<file path="config.mk">
export PLATFORM = asap7
export DESIGN_NAME = tft_frame_sequencer
export DESIGN_NICKNAME = d
export VERILOG_FILES = /design/src/rtl/tft_frame_sequencer.sv
export SDC_FILE = /design/constraint.sdc
export NUM_CORES = 1
export LEC_CHECK = 0
export BUFFER_PORTS_ARGS = -buffer_cell BUFx2_ASAP7_75t_R
export CAP_MARGIN = 20
export CORE_UTILIZATION = 62
export CORNER = BC
export DETAILED_ROUTE_END_ITERATION = 10
export GPL_TIMING_DRIVEN = 0
export HOLD_SLACK_MARGIN = 3.0
export PLACE_DENSITY = 0.88
export SLEW_MARGIN = 20
export SYNTH_ARGS = -nofsm -noshare
export SYNTH_HDL_FRONTEND = slang
export SYNTH_SLANG_ARGS = --single-unit
</file>
<file path="constraint.sdc">
# times in ps, capacitances in fF
create_clock -name clk -period 770 [get_ports clk]
set_clock_uncertainty 15 [all_clocks]
set_input_delay 38.5 -clock clk [delete_from_list [all_inputs] [get_ports clk]]
set_output_delay 38.5 -clock clk [all_outputs]
set_load 1 [all_outputs]
</file>
<file path="src/rtl/tft_frame_sequencer.sv">
// tft_frame_sequencer: frame-level pacing between the pixel reader and the
// TFT command/data writer. Opens each frame with a memory-write command,
// paces pixel strobes, counts column/row against latched dimensions, and
// falls back to a fill colour when the pixel source starves for too long.
module tft_frame_sequencer #(
  parameter int         STALL_LIMIT   = 1024,
  parameter logic [7:0] CMD_MEM_WRITE = 8'h2C
) (
  input  logic        clk,
  input  logic        rst,
  input  logic        i_enable,
  input  logic [15:0] i_width,
  input  logic [15:0] i_height,
  input  logic [23:0] i_fill_color,
  input  logic        i_pixel_rdy,
  output logic        o_pixel_stb,
  input  logic [7:0]  i_red,
  input  logic [7:0]  i_green,
  input  logic [7:0]  i_blue,
  input  logic        i_tft_rdy,
  output logic        o_cmd_stb,
  output logic [7:0]  o_cmd_data,
  output logic        o_data_stb,
  output logic [23:0] o_data,
  output logic        o_frame_busy,
  output logic        o_frame_done,
  output logic [31:0] o_frame_count,
  output logic        o_underrun,
  output logic        o_cfg_err
);

  localparam int                 STALL_W    = $clog2(STALL_LIMIT + 1);
  localparam logic [STALL_W-1:0] STALL_LAST = STALL_W'(STALL_LIMIT - 1);
  localparam logic [STALL_W-1:0] STALL_FULL = STALL_W'(STALL_LIMIT);
  localparam logic [STALL_W-1:0] STALL_ONE  = STALL_W'(1);

  typedef enum logic [1:0] {
    ST_IDLE  = 2'd0,
    ST_SOF   = 2'd1,
    ST_PIXEL = 2'd2,
    ST_EOF   = 2'd3
  } state_t;

  state_t             state_r,  state_nx_s;
  logic [15:0]        width_r,  width_nx_s;
  logic [15:0]        height_r, height_nx_s;
  logic [15:0]        x_r,      x_nx_s;
  logic [15:0]        y_r,      y_nx_s;
  logic [STALL_W-1:0] stall_r,  stall_nx_s;
  logic               fill_r,   fill_nx_s;
  logic               strobe_s;

  logic        pixel_stb_nx_s, cmd_stb_nx_s, data_stb_nx_s;
  logic [7:0]  cmd_data_nx_s;
  logic [23:0] data_nx_s;
  logic        busy_nx_s, done_nx_s, underrun_nx_s, cfg_err_nx_s;
  logic [31:0] count_nx_s;

  // Next-state, counter and registered-output computation for the frame FSM.
  always_comb begin
    state_nx_s     = state_r;
    width_nx_s     = width_r;
    height_nx_s    = height_r;
    x_nx_s         = x_r;
    y_nx_s         = y_r;
    stall_nx_s     = stall_r;
    fill_nx_s      = fill_r;
    strobe_s       = 1'b0;
    pixel_stb_nx_s = 1'b0;
    cmd_stb_nx_s   = 1'b0;
    data_stb_nx_s  = 1'b0;
    cmd_data_nx_s  = o_cmd_data;
    data_nx_s      = o_data;
    busy_nx_s      = o_frame_busy;
    done_nx_s      = 1'b0;
    count_nx_s     = o_frame_count;
    underrun_nx_s  = o_underrun;
    cfg_err_nx_s   = 1'b0;

    case (state_r)
      ST_IDLE: begin
        if (i_enable) begin
          if ((i_width != 16'd0) && (i_height != 16'd0)) begin
            width_nx_s    = i_width;
            height_nx_s   = i_height;
            x_nx_s        = 16'd0;
            y_nx_s        = 16'd0;
            stall_nx_s    = '0;
            fill_nx_s     = 1'b0;
            underrun_nx_s = 1'b0;
            busy_nx_s     = 1'b1;
            state_nx_s    = ST_SOF;
          end else begin
            cfg_err_nx_s = 1'b1;
          end
        end else begin
          cfg_err_nx_s = 1'b0;
        end
      end

      ST_SOF: begin
        if (i_tft_rdy) begin
          cmd_stb_nx_s  = 1'b1;
          cmd_data_nx_s = CMD_MEM_WRITE;
          state_nx_s    = ST_PIXEL;
        end else begin
          cmd_stb_nx_s = 1'b0;
        end
      end

      ST_PIXEL: begin
        if (fill_r) begin
          // Fill mode: the reader is bypassed, only the writer paces us.
          if (i_tft_rdy && !o_data_stb) begin
            data_stb_nx_s = 1'b1;
            data_nx_s     = i_fill_color;
            strobe_s      = 1'b1;
          end else begin
            strobe_s = 1'b0;
          end
        end else begin
          // The reader needs a cycle to re-present ready, so never strobe twice in a row.
          if (i_pixel_rdy && i_tft_rdy && !o_pixel_stb) begin
            pixel_stb_nx_s = 1'b1;
            data_stb_nx_s  = 1'b1;
            data_nx_s      = {i_red, i_green, i_blue};
            strobe_s       = 1'b1;
          end else begin
            strobe_s = 1'b0;
          end
          // Starvation watchdog: a strobe proves the source is alive.
          if (o_data_stb) begin
            stall_nx_s = '0;
          end else if (!i_pixel_rdy) begin
            if (stall_r == STALL_LAST) begin
              stall_nx_s    = STALL_FULL;
              fill_nx_s     = 1'b1;
              underrun_nx_s = 1'b1;
            end else begin
              stall_nx_s = stall_r + STALL_ONE;
            end
          end else begin
            stall_nx_s = stall_r;
          end
        end

        // Raster position advances once per data strobe issued.
        if (strobe_s) begin
          if (x_r == (width_r - 16'd1)) begin
            x_nx_s = 16'd0;
            if (y_r == (height_r - 16'd1)) begin
              state_nx_s = ST_EOF;
            end else begin
              y_nx_s = y_r + 16'd1;
            end
          end else begin
            x_nx_s = x_r + 16'd1;
          end
        end else begin
          x_nx_s = x_r;
        end
      end

      ST_EOF: begin
        done_nx_s  = 1'b1;
        count_nx_s = o_frame_count + 32'd1;
        busy_nx_s  = 1'b0;
        state_nx_s = ST_IDLE;
      end

      default: begin
        state_nx_s = ST_IDLE;
        busy_nx_s  = 1'b0;
      end
    endcase
  end

  // State, counters and all outputs registered; async reset clears everything.
  always_ff @(posedge clk or negedge rst) begin
    if (!rst) begin
      state_r       <= ST_IDLE;
      width_r       <= 16'd0;
      height_r      <= 16'd0;
      x_r           <= 16'd0;
      y_r           <= 16'd0;
      stall_r       <= '0;
      fill_r        <= 1'b0;
      o_pixel_stb   <= 1'b0;
      o_cmd_stb     <= 1'b0;
      o_cmd_data    <= 8'd0;
      o_data_stb    <= 1'b0;
      o_data        <= 24'd0;
      o_frame_busy  <= 1'b0;
      o_frame_done  <= 1'b0;
      o_frame_count <= 32'd0;
      o_underrun    <= 1'b0;
      o_cfg_err     <= 1'b0;
    end else begin
      state_r       <= state_nx_s;
      width_r       <= width_nx_s;
      height_r      <= height_nx_s;
      x_r           <= x_nx_s;
      y_r           <= y_nx_s;
      stall_r       <= stall_nx_s;
      fill_r        <= fill_nx_s;
      o_pixel_stb   <= pixel_stb_nx_s;
      o_cmd_stb     <= cmd_stb_nx_s;
      o_cmd_data    <= cmd_data_nx_s;
      o_data_stb    <= data_stb_nx_s;
      o_data        <= data_nx_s;
      o_frame_busy  <= busy_nx_s;
      o_frame_done  <= done_nx_s;
      o_frame_count <= count_nx_s;
      o_underrun    <= underrun_nx_s;
      o_cfg_err     <= cfg_err_nx_s;
    end
  end

endmodule

</file>
# Word level (Yosys, flattened, before mapping)
# Cells that the tools add are included.
# word_totals
register_bits,142
latchBits,0
ram_bits,0
romBits,0
inputBits,85
wordCells,118
n_memories,0
# op_classes
addsub,6
multipliers,0
n_div,0
order_cmp,0
eq_ne,19
shifts,0
muxes,54
bitwise,0
reduce_logical,22
# ops
cell,count
two-way mux 16 bit,7
two-way mux 24 bit,3
two-way mux 11 bit,6
case mux 16 bit (2 select lines),2
adder 16 x 1 -> 16 bit (second input constant),2
adder 32 x 1 -> 32 bit (second input constant),1
== test 16 bit,2
nonzero test 16 bit,2
subtractor 16 x 1 -> 16 bit (second input constant),2
two-way mux 1 bit,25
inequality test 2 bit (second input constant),11
case mux 11 bit (2 select lines),1
two-way mux 2 bit,6
AND reduction 3 bit,4
AND reduction 6 bit,2
adder 11 x 1 -> 11 bit (second input constant),1
== test 11 x 10 -> 1 bit (second input constant),1
case mux 2 bit (4 select lines),1
AND reduction 7 bit,1
case mux 1 bit (2 select lines),3
nonzero test 2 bit,3
AND reduction 5 bit,1
== test 2 bit (second input constant),2
logical AND 1 bit,4
7 further kinds,8

# Longest topological paths before layout
# Gate-level depths: netlist of run 1.
# logic_depth
ltp_word,7
mapped_depth,10
depth_no_buf,8

# Worst setup path after synthesis of run 1
# Ideal clock, no wire load.
# synth_path
path_kind,reg-to-reg
from,register state_r[0]
to,register o_frame_count[31]
setup_time_ps,15.2
t_arrival_ps,316.9
required_ps,739.8
slack_ps,422.9
stages_incl_launch_ff,10
n_path_buf,1
period_less_slack_ps,347.1
cell_sequence,DFFASRHQNx1 > BUFx6f > OR5x1 > OR4x1 > OR5x1 > OR5x1 > OR4x1 > OR4x1 > OR2x2 > XNOR2x1
# synth_between
elab_chain_len,1
# synth_lines
item,line,rtl
"start, declared",44,"state_t state_r, state_nx_s;"
"start signal, assigned",199,state_r <= state_nx_s;
== test 2 bit,80,case (state_r)
"end signal, assigned",213,o_frame_count <= count_nx_s;
"end, declared",27,"output logic [31:0] o_frame_count,"
# Every way passes these cells.
# A chain may end at the register's enable or synchronous reset.

# Final worst setup path of run 1
# layout_path
from,register height_r[1]
to,register y_r[15]
# layout_between
elab_chain_len,4
# layout_lines
item,line,rtl
"start, declared",46,"logic [15:0] height_r, height_nx_s;"
"start signal, assigned",201,height_r <= height_nx_s;
subtractor 16 x 1 -> 16 bit,151,if (y_r == (height_r - 16'd1)) begin
== test 16 bit,151,
inequality test 2 bit (no source line),n/a,
AND reduction 6 bit (no source line),n/a,
"end signal, assigned",203,y_r <= y_nx_s;
"end, declared",48,"logic [15:0] y_r, y_nx_s;"
# Every way passes these cells.

==> impl_metrics.toml, run 1 <==
[floorplan]
start_util = 0.633
die_area_um2 = 256
core-area_um2 = 192
row_count = 51
die_width_um = 16.0
pin_count = 156
chipHeight_um = 16.0

[timing]
tightest_slew_ps = 133
fin_crit_sh = 0.483
finalSetupTns_ps = 0
max_freq_mhz = 2690
rsz0062_at_grt = "false"
hold_viol = 0
finalSetupViolCount = 0
slew_headroom = 0.584
finalCriticalPeriod_ps = 372
drv_slew = 0
setup_ws_ps = 398

[clock_tree]
clk_pin_slew_ps = 17
htreeDepth = 4
clk_path_buf_depth = 2
cts_buffers = 17
clk-insertion-delay-late_ps = 65
cts.sinks = 142
cts_root_buf = "BUFx4"
cts-resized-gates = 0
cts_tree = "done"

[critical_path]
cp-end-kind = "flop"
slowest_stage = "DFFASRHQNx1"
arrival_ps = 404
critical_path.cell_chain = "AND5x1 > AND5x1 > XNOR2x2 > OR4x1 > OR5x1 > NOR2x1 > OR2x2 > AO221x1"
required_ps = 802
cp_top_family = "simple AND/OR/NAND/NOR gates"
slowest_delay_ps = 57
crit_path_frequent_cell = "AND5x1"
crit_type = "reg -> reg"
start_kind = "flop"
crit_path_max_fanout = 8
crit_buf_inv = 0

[yosys]
synthArstFlopShare = 1.00
syn_area_um2 = 122
ys_seq_elements = 142
yosysMostFrequentCell = "DFFASRHQNx1"
synth-simple-area-share = 0.227
synth_comb_area_leader = "simple AND/OR/NAND/NOR gates"
syn_avg_cell_area_um2 = 0.142
synthFlopType = "DFFASRHQNx1"
synth_commonest_cells = "DFFASRHQNx1 (142), INVx1 (136), NAND2x1 (64)"
synthAdderAreaFrac = 0
synth-xor-area-share = 0.0938
synth-compound-area-share = 0.162
synthCells = 856
yosysTopAreaCell = "DFFASRHQNx1"
ys_seq_area_frac = 0.443
yosysTopAreaCellShare = 0.443
synth.area.top_cells = "DFFASRHQNx1 (44%), XNOR2x2 (7.0%), INVx1 (4.9%)"
post_synth_num_cell_types = 33
synth_warnings = 1

[pwr]
power_density_mw_per_mm2 = 7340
leakagePower_nw = 87.8
ir_drop_mv = 2.48

[layout]
layout-drive-gt1-share = 0.450
syn2layout_area_growth_pct = 35.4
final_nets = 1461
diodes = 0
stdcell_count = 1491
nFillCells = 685

[global_routing]
grt_usage = 0.145
grt_pass1_wl_mm = 4.86
grt_max_degree = 64
grt_remaining_overflow = 0
grt_pass1_vias = 9800

[placement]
io_buffer_count = 150
post-place-ws_ps = 406
post-place-cells = 1255
hpwl_mm = 1.90
place.gp.congestion = 0.567

[route]
drc = 0
wl_m4_um = 439
m2Wirelength_um = 894
ant_nets = 0
via_count = 10412
drtPass1Iterations = 4
post_drt_wl_per_cell_um = 2.07
wl_m3_mm = 1.64
drt_iter0_drc = 339
routed_via_density = 6.98
drt_wl_total_mm = 3.09

[hold_path]
min_path_type = "in -> async"

[flow_run]
drv_cap = 0

[status]
status = "complete, no violations"
==> cell usage in the layout (no fill, tap or decap), drive strengths merged, types with 17 or more instances in the layout <==
master,n
BUF,412
DFFASRHQN,142
TIEHI,142
INV,141
NAND2,64
XNOR2,54
AND2,44
AND3,38
AOI21,35
OR3,35
OA21,32
OA211,30
OAI21,28
AO21,28
OR4,27
NOR2,21
OR2,19
XOR2,17
==> sequential cells by signal, indices dropped and copies added (netlist names), 2 cells and up <==
signal,flops
height_r,16
o_data,24
o_frame_count,32
stall_r,11
state_r,2
width_r,16
x_r,16
y_r,16
==> per-stage QoR <==
stage / total power [W] / util / area, um2 / hold WS, ps
after CTS: 0.00119 / 0.858 / 165 / 6.77
after global placement: 0.000822 / 0.739 / 142 / 23.3
final: 0.00121 / 0.858 / 165 / 5.98
after global routing: 0.00124 / 0.858 / 165 / 6.67
after floorplan: 0.000734 / - / 128 / 6.60
after detailed placement: 0.000829 / 0.742 / 142 / 23.7
==> path summary, 6_finish.rpt <==
| kind | from | depth (start not counted) | slack, ps | end |
|---|---|---|---|---|
| worst min-delay path | rst | 5 | 6 | o_frame_count[13] |
| worst min register to register | o_frame_busy | 1 | 24 | o_frame_busy |
| worst max-delay path | height_r[1] | 8 | 398 | y_r[15] |
| worst max register to register | height_r[1] | 8 | 398 | y_r[15] |
| max in group asynchronous | rst | 6 | 666 | height_r[9] |
| min in group clk | i_fill_color[17] | 6 | 9 | o_data[17] |
==> kinds of logic (layout without fill, tap and decap cells) <==
kind of cell,Yosys count,count (layout)
buffers and inverters,175,563
AO/OA/AOI/OAI,173,173
flip-flops,142,142
XOR/XNOR,71,71
other,2,147
AND/OR/NAND/NOR,293,293
==> worst min-delay path: cells and delay by family <==
| family | cells | cell delay, ps |
|---|---|---|
| buffers and inverters | 5 | 70 |
==> area by class of cell <==
type	count	area, um2	share of cell area
Inverter	136	5.95	0.0362
Buffer	39	2.93	0.0178
Clock inverter	15	3.88	0.0236
Multi-Input combinational cell	537	58.7	0.357
Sequential cell	142	53.8	0.327
Timing Repair Buffer	356	26.5	0.161
Tie cell	147	6.43	0.0391
Tap cell	102	2.97	0.0181
Clock buffer	17	3.37	0.0205
==> report_power, final <==
| group | switching, W | internal (W) |
|---|---|---|
| registers | 0.0000748 | 0.000309 |
| clock network | 0.000146 | 0.000143 |
| logic | 0.000242 | 0.000294 |
| total | 0.000463 | 0.000746 |
==> metal layers <==
layer | track usage | up-vias | part of all wire
M3 | 0.321 | 990 | 0.53
M6 | 0 | 0 | 0
M1 | - | 3762 | -
M2 | 0.294 | 5538 | 0.29
M5 | 0.0413 | 0 | 0.035
M7 | 0 | - | 0
M4 | 0.0514 | 122 | 0.14
==> repair_timing <==
action                     CTS  global route
setup buffers                0             0
hold endpoints to repair   100             0
hold buffers               204             0
setup endpoints to repair    0             0
Note: power is estimated with default switching activity, not from simulation.
==> run 2, diff against run 1 <==
--- a/config.mk
+++ b/config.mk
@@ -7,12 +7,12 @@
 export LEC_CHECK = 0
 export BUFFER_PORTS_ARGS = -buffer_cell BUFx2_ASAP7_75t_R
 export CAP_MARGIN = 20
-export CORE_UTILIZATION = 62
+export CORE_UTILIZATION = 58
 export CORNER = BC
 export DETAILED_ROUTE_END_ITERATION = 10
 export GPL_TIMING_DRIVEN = 0
 export HOLD_SLACK_MARGIN = 3.0
-export PLACE_DENSITY = 0.88
+export PLACE_DENSITY = 0.83
 export SLEW_MARGIN = 20
 export SYNTH_ARGS = -nofsm -noshare
 export SYNTH_HDL_FRONTEND = slang
==> constraint.sdc (replaced) <==
# times in ps, capacitances in fF
create_clock -name clk -period 377 [get_ports clk]
set_clock_uncertainty 15 [all_clocks]
set_input_delay 18.85 -clock clk [delete_from_list [all_inputs] [get_ports clk]]
set_output_delay 18.85 -clock clk [all_outputs]
set_load 1 [all_outputs]
==> run 2 against run 1 <==
Against the previous run:
- final cell count is 8.9% higher
- sequential power up 110%
- worst hold slack worse by 3.3 ps
- wire length rose by 14%
- worst setup slack got worse by 400 ps
- critical path type unchanged
- via count up 8.1%
- global-route usage down 0.13 points
- largest power group unchanged
- die area grew 6.0%
- maximum frequency shrank 1.4%
==> impl_metrics.toml, run 2 (synthesized netlist as in run 1, its figures left out) <==
[status]
status = "complete, no violations"

[critical_path]
regToRegStartpoint = "height_r[1]"
reg2reg_depth = 8
arrival_ps = 410
r2r_end = "y_r[13]"
cp-end-kind = "flop"
reg2reg_slack_ps = 0.3
crit_type = "reg -> reg"
crit_path_max_fanout = 8
start_kind = "flop"
required_ps = 410

[timing]
hold_viol = 0
finalSetupViolCount = 0
max_freq_mhz = 2650
finalCriticalPeriod_ps = 377
fin_crit_sh = 0.999
slew_headroom = 0.484
finalSetupTns_ps = 0
drv_slew = 0
tightest_slew_ps = 165

[global_routing]
grt_remaining_overflow = 0
grt_pass1_vias = 10006
grt_usage = 0.144
grt_max_degree = 62
grt_pass1_wl_mm = 4.98

[route]
drc = 0
routed_via_density = 6.94
drt_wl_total_mm = 3.52
ant_nets = 0
drtPass1Iterations = 4
post_drt_wl_per_cell_um = 2.17
drt_iter0_drc = 444
via_count = 11260

[layout]
multiInputGateArea_um2 = 58.7
syn2layout_area_growth_pct = 43.0
top_register = "o_frame_count"
final_common_cell = "BUFx2"
final_nets = 1589
largest_reg_flops = 32
top_regs = "o_frame_count: 32 flops, o_data: 24 flops"
final_cell_mix = "BUFx2 (518), DFFASRHQNx1 (142), TIEHIx1 (142)"
seq_area_um2 = 53.8
nFillCells = 757
diodes = 0
finish.utilization = 0.842
layout-drive-gt1-share = 0.497

[hold_path]
hold_path_end = "width_r[10]"
min_path_type = "in -> reg"
hp-start = "i_width[10]"
whs_path_depth = 6

[floorplan]
die_area_um2 = 271
pin_count = 156
chipHeight_um = 16.5
start_util = 0.589
die_width_um = 16.5
row_count = 53
core-area_um2 = 206

[clock_tree]
cts_setup_buffers = 0
cts_tree = "done"
htreeDepth = 4
clk-insertion-delay-late_ps = 66
cts_buffers = 17
cts_root_buf = "BUFx4"
clk_path_buf_depth = 2
clk_pin_slew_ps = 15
cts.sinks = 142

[pwr]
power_w = 0.00252
ir_drop_mv = 6.42
power_density_mw_per_mm2 = 14500
leakagePower_nw = 93.4

[placement]
hpwl_mm = 1.89
place.gp.congestion = 0.589
io_buffer_count = 150

[flow_run]
drv_cap = 0
-- run 2: cell types whose count changed in the layout (fill, tap and decap cells not counted), sizes merged --
cell / previous run / this run
BUF: 412 / 540
CKINVDC: 10 / 9
INV: 141 / 142
-- run 2: worst max-delay path, stage by stage (launching register included) --
cell	delay [ps]
DFFASRHQNx1	59
AND5x1	51
AND5x1	42
XNOR2x2	29
OR4x1	29
OR5x1	43
NOR2x1	33
OR2x2	30
AO221x1	24
-- run 2: routing by layer --
metal,track usage,up-vias,wire (um)
M6,0,0,0
M5,0.0360,0,137
M7,0,-,0
M4,0.0568,161,500
M3,0.311,1112,1900
M2,0.300,5968,987
M1,-,4019,-
-- run 2: area by class of cell --
cell class,instances,area share
Tie cell,147,0.0370
Multi-Input combinational cell,537,0.338
Timing Repair Buffer,484,0.206
Inverter,136,0.0342
Clock inverter,15,0.0209
Tap cell,106,0.0178
Buffer,39,0.0169
Sequential cell,142,0.310
Clock buffer,17,0.0194
-- run 2: how the worst max path moves through the flow --
| stage | start | to | slack (ps) |
|---|---|---|---|
| 5_1_grt | height_r[1] | y_r[3] | -5 |
| 6_report | height_r[1] | y_r[13] | 0.3 |
| 4_1_cts | state_r[0] | o_frame_count[31] | 9 |
| 2_1_floorplan | state_r[0] | o_frame_count[31] | 30 |
| 3_5_place_dp | state_r[0] | o_frame_count[31] | 14 |
| 3_3_place_gp | state_r[0] | o_frame_count[31] | 16 |
-- run 2: stage by stage --
step | instances | hold slack [ps] | worst slack [ps] | instance area (um2)
floorplan | 1001 | -13.1 | 29.9 | 128
global placement | 1257 | 20.3 | 16.0 | 142
detailed placement | 1259 | 19.3 | 13.8 | 143
CTS | 1550 | -11.8 | 9.32 | 168
global route | 1623 | 2.02 | -5.19 | 174
finish | 1623 | 2.72 | 0.308 | 174
-- run 2: power by group --
part	leakage, nW	switching [W]	internal, W
registers	15.5	0.000160	0.000631
clock network	4.76	0.000299	0.000290
logic	73.1	0.000510	0.000625
total	93.4	0.000969	0.00155
-- run 2: timing repair --
action / in CTS / in global routing
hold buffers: 259 / 73
gates resized for setup: 0 / 1
hold endpoints to repair: 166 / 46
endpoints found under the setup margin: 0 / 1
==> run 3, diff against run 2 <==
==> constraint.sdc (replaced) <==
# times in ps, capacitances in fF
create_clock -name clk -period 377 [get_ports clk]
set_clock_uncertainty 15 [all_clocks]
set_input_delay 75.4 -clock clk [delete_from_list [all_inputs] [get_ports clk]]
set_output_delay 75.4 -clock clk [all_outputs]
set_load 1 [all_outputs]
==> run 3 against run 2 <==
Against the previous run:
- critical path depth up 1
- sequential power down 1%
- worst hold slack better by 7.9 ps
- first-iteration DRC count down 38%
- global-route usage down 3.1 points
- non-clock buffer count down 331
- register-to-register slack better by 8 ps
- largest cell class unchanged
==> impl_metrics.toml, run 3 (synthesized netlist as in run 1, its figures left out) <==
[layout]
syn2layout_area_growth_pct = 23.1
multiInputGateArea_um2 = 58.7
largest_reg_flops = 32
top_regs = "o_frame_count: 32 flops, o_data: 24 flops"
final_cell_mix = "BUFx2 (187), DFFASRHQNx1 (142), TIEHIx1 (142)"
nFillCells = 1040
diodes = 0
layout-drive-gt1-share = 0.356
stdcell_count = 1292
top_register = "o_frame_count"
final_nets = 1258
final_common_cell = "BUFx2"
seq_area_um2 = 53.8
final_area_um2 = 150

[pwr]
power_density_mw_per_mm2 = 15200
leakagePower_nw = 77.9
ir_drop_mv = 6.33

[timing]
drv_slew = 0
rsz0062_at_grt = "false"
fin_crit_sh = 0.978
timing.hold.ws_ps = 10.6
slew_headroom = 0.647
max_freq_mhz = 2710
finalSetupViolCount = 0
finalSetupTns_ps = 0
setup_ws_ps = 8.12
hold_viol = 0
tightest_slew_ps = 113
finalCriticalPeriod_ps = 369

[floorplan]
start_util = 0.589
die_width_um = 16.5
die_area_um2 = 271
core-area_um2 = 206
row_count = 53
pin_count = 156
chipHeight_um = 16.5

[route]
drc = 0
via_count = 8908
ant_nets = 0
post_drt_wl_per_cell_um = 1.89
drt_wl_total_mm = 2.44
routed_via_density = 6.89
drtPass1Iterations = 4
drt_iter0_drc = 276

[placement]
hpwl_mm = 1.89
post-place-ws_ps = 13.8
place.gp.congestion = 0.589
placedInstanceArea_um2 = 143
io_buffer_count = 150
post-place-cells = 1259

[critical_path]
crit_end = "o_frame_count[31]"
r2r_end = "o_frame_count[31]"
reg2reg_slack_ps = 8
regToRegStartpoint = "state_r[0]"
required_ps = 409
crit_type = "reg -> reg"
start_kind = "flop"
startpoint = "state_r[0]"
reg2reg_depth = 9
cp-end-kind = "flop"
crit_path_max_fanout = 9
arrival_ps = 401

[clock_tree]
htreeDepth = 4
clk_path_buf_depth = 2
cts_setup_buffers = 0
cts_root_buf = "BUFx4"
cts_tree = "done"
clk-insertion-delay-late_ps = 64
clk_pin_slew_ps = 15
cts.sinks = 142
cts_buffers = 17

[global_routing]
grt_pass1_wl_mm = 3.96
grt_remaining_overflow = 0
grt_pass1_vias = 8283
grt_usage = 0.113
grt_max_degree = 62

[flow_run]
drv_cap = 0

[hold_path]
min_path_type = "in -> reg"

[status]
status = "complete, no violations"
run 3: report_power, final:
part | internal [W] | switching [W]
sequential | 0.000631 | 0.000150
combinational | 0.000477 | 0.000430
clock | 0.000290 | 0.000290
total | 0.00140 | 0.000870
run 3: worst max-delay path, stage by stage, from the launching register on:
cell	delay (ps)
DFFASRHQNx1	43
BUFx6f	18
OR5x1	41
OR4x1	43
OR5x1	46
OR5x1	46
OR4x1	38
OR4x1	32
OR2x2	20
XNOR2x1	8
run 3: stage by stage:
stage               power (W)  utilization
floorplan             0.00150            -
global placement      0.00168        0.688
detailed placement    0.00169        0.691
CTS                   0.00227        0.725
global route          0.00234        0.725
finish                0.00227        0.725
run 3: cell type report:
class | count | share of cell area
Clock inverter | 15 | 0.0243
Buffer | 39 | 0.0196
Multi-Input combinational cell | 537 | 0.392
Inverter | 136 | 0.0398
Timing Repair Buffer | 153 | 0.0781
Clock buffer | 17 | 0.0225
Tap cell | 106 | 0.0207
Sequential cell | 142 | 0.360
Tie cell | 147 | 0.0430
run 3: routing by layer:
layer	global-route usage	vias up	wire length, um
M3	0.226	619	1200
M5	0.0267	2	68
M1	-	3357	-
M2	0.248	4846	823
M6	0	0	0
M7	0	-	0
M4	0.0547	84	351
run 3: repair_timing:
item	in CTS	in global routing
hold buffers	0	1
hold endpoints to repair	0	2
resized for setup	0	0
run 3: how the worst min path moves through the flow:
stage	startpoint	endpoint	slack, ps	cells past startpoint
after floorplan	o_frame_busy	o_frame_busy	22	1
after global placement	o_frame_busy	o_frame_busy	24	1
after detailed placement	o_frame_busy	o_frame_busy	24	1
after CTS	rst	o_frame_count[15]	8	1
after global routing	i_height[2]	height_r[2]	8	2
final	i_width[8]	width_r[8]	11	2
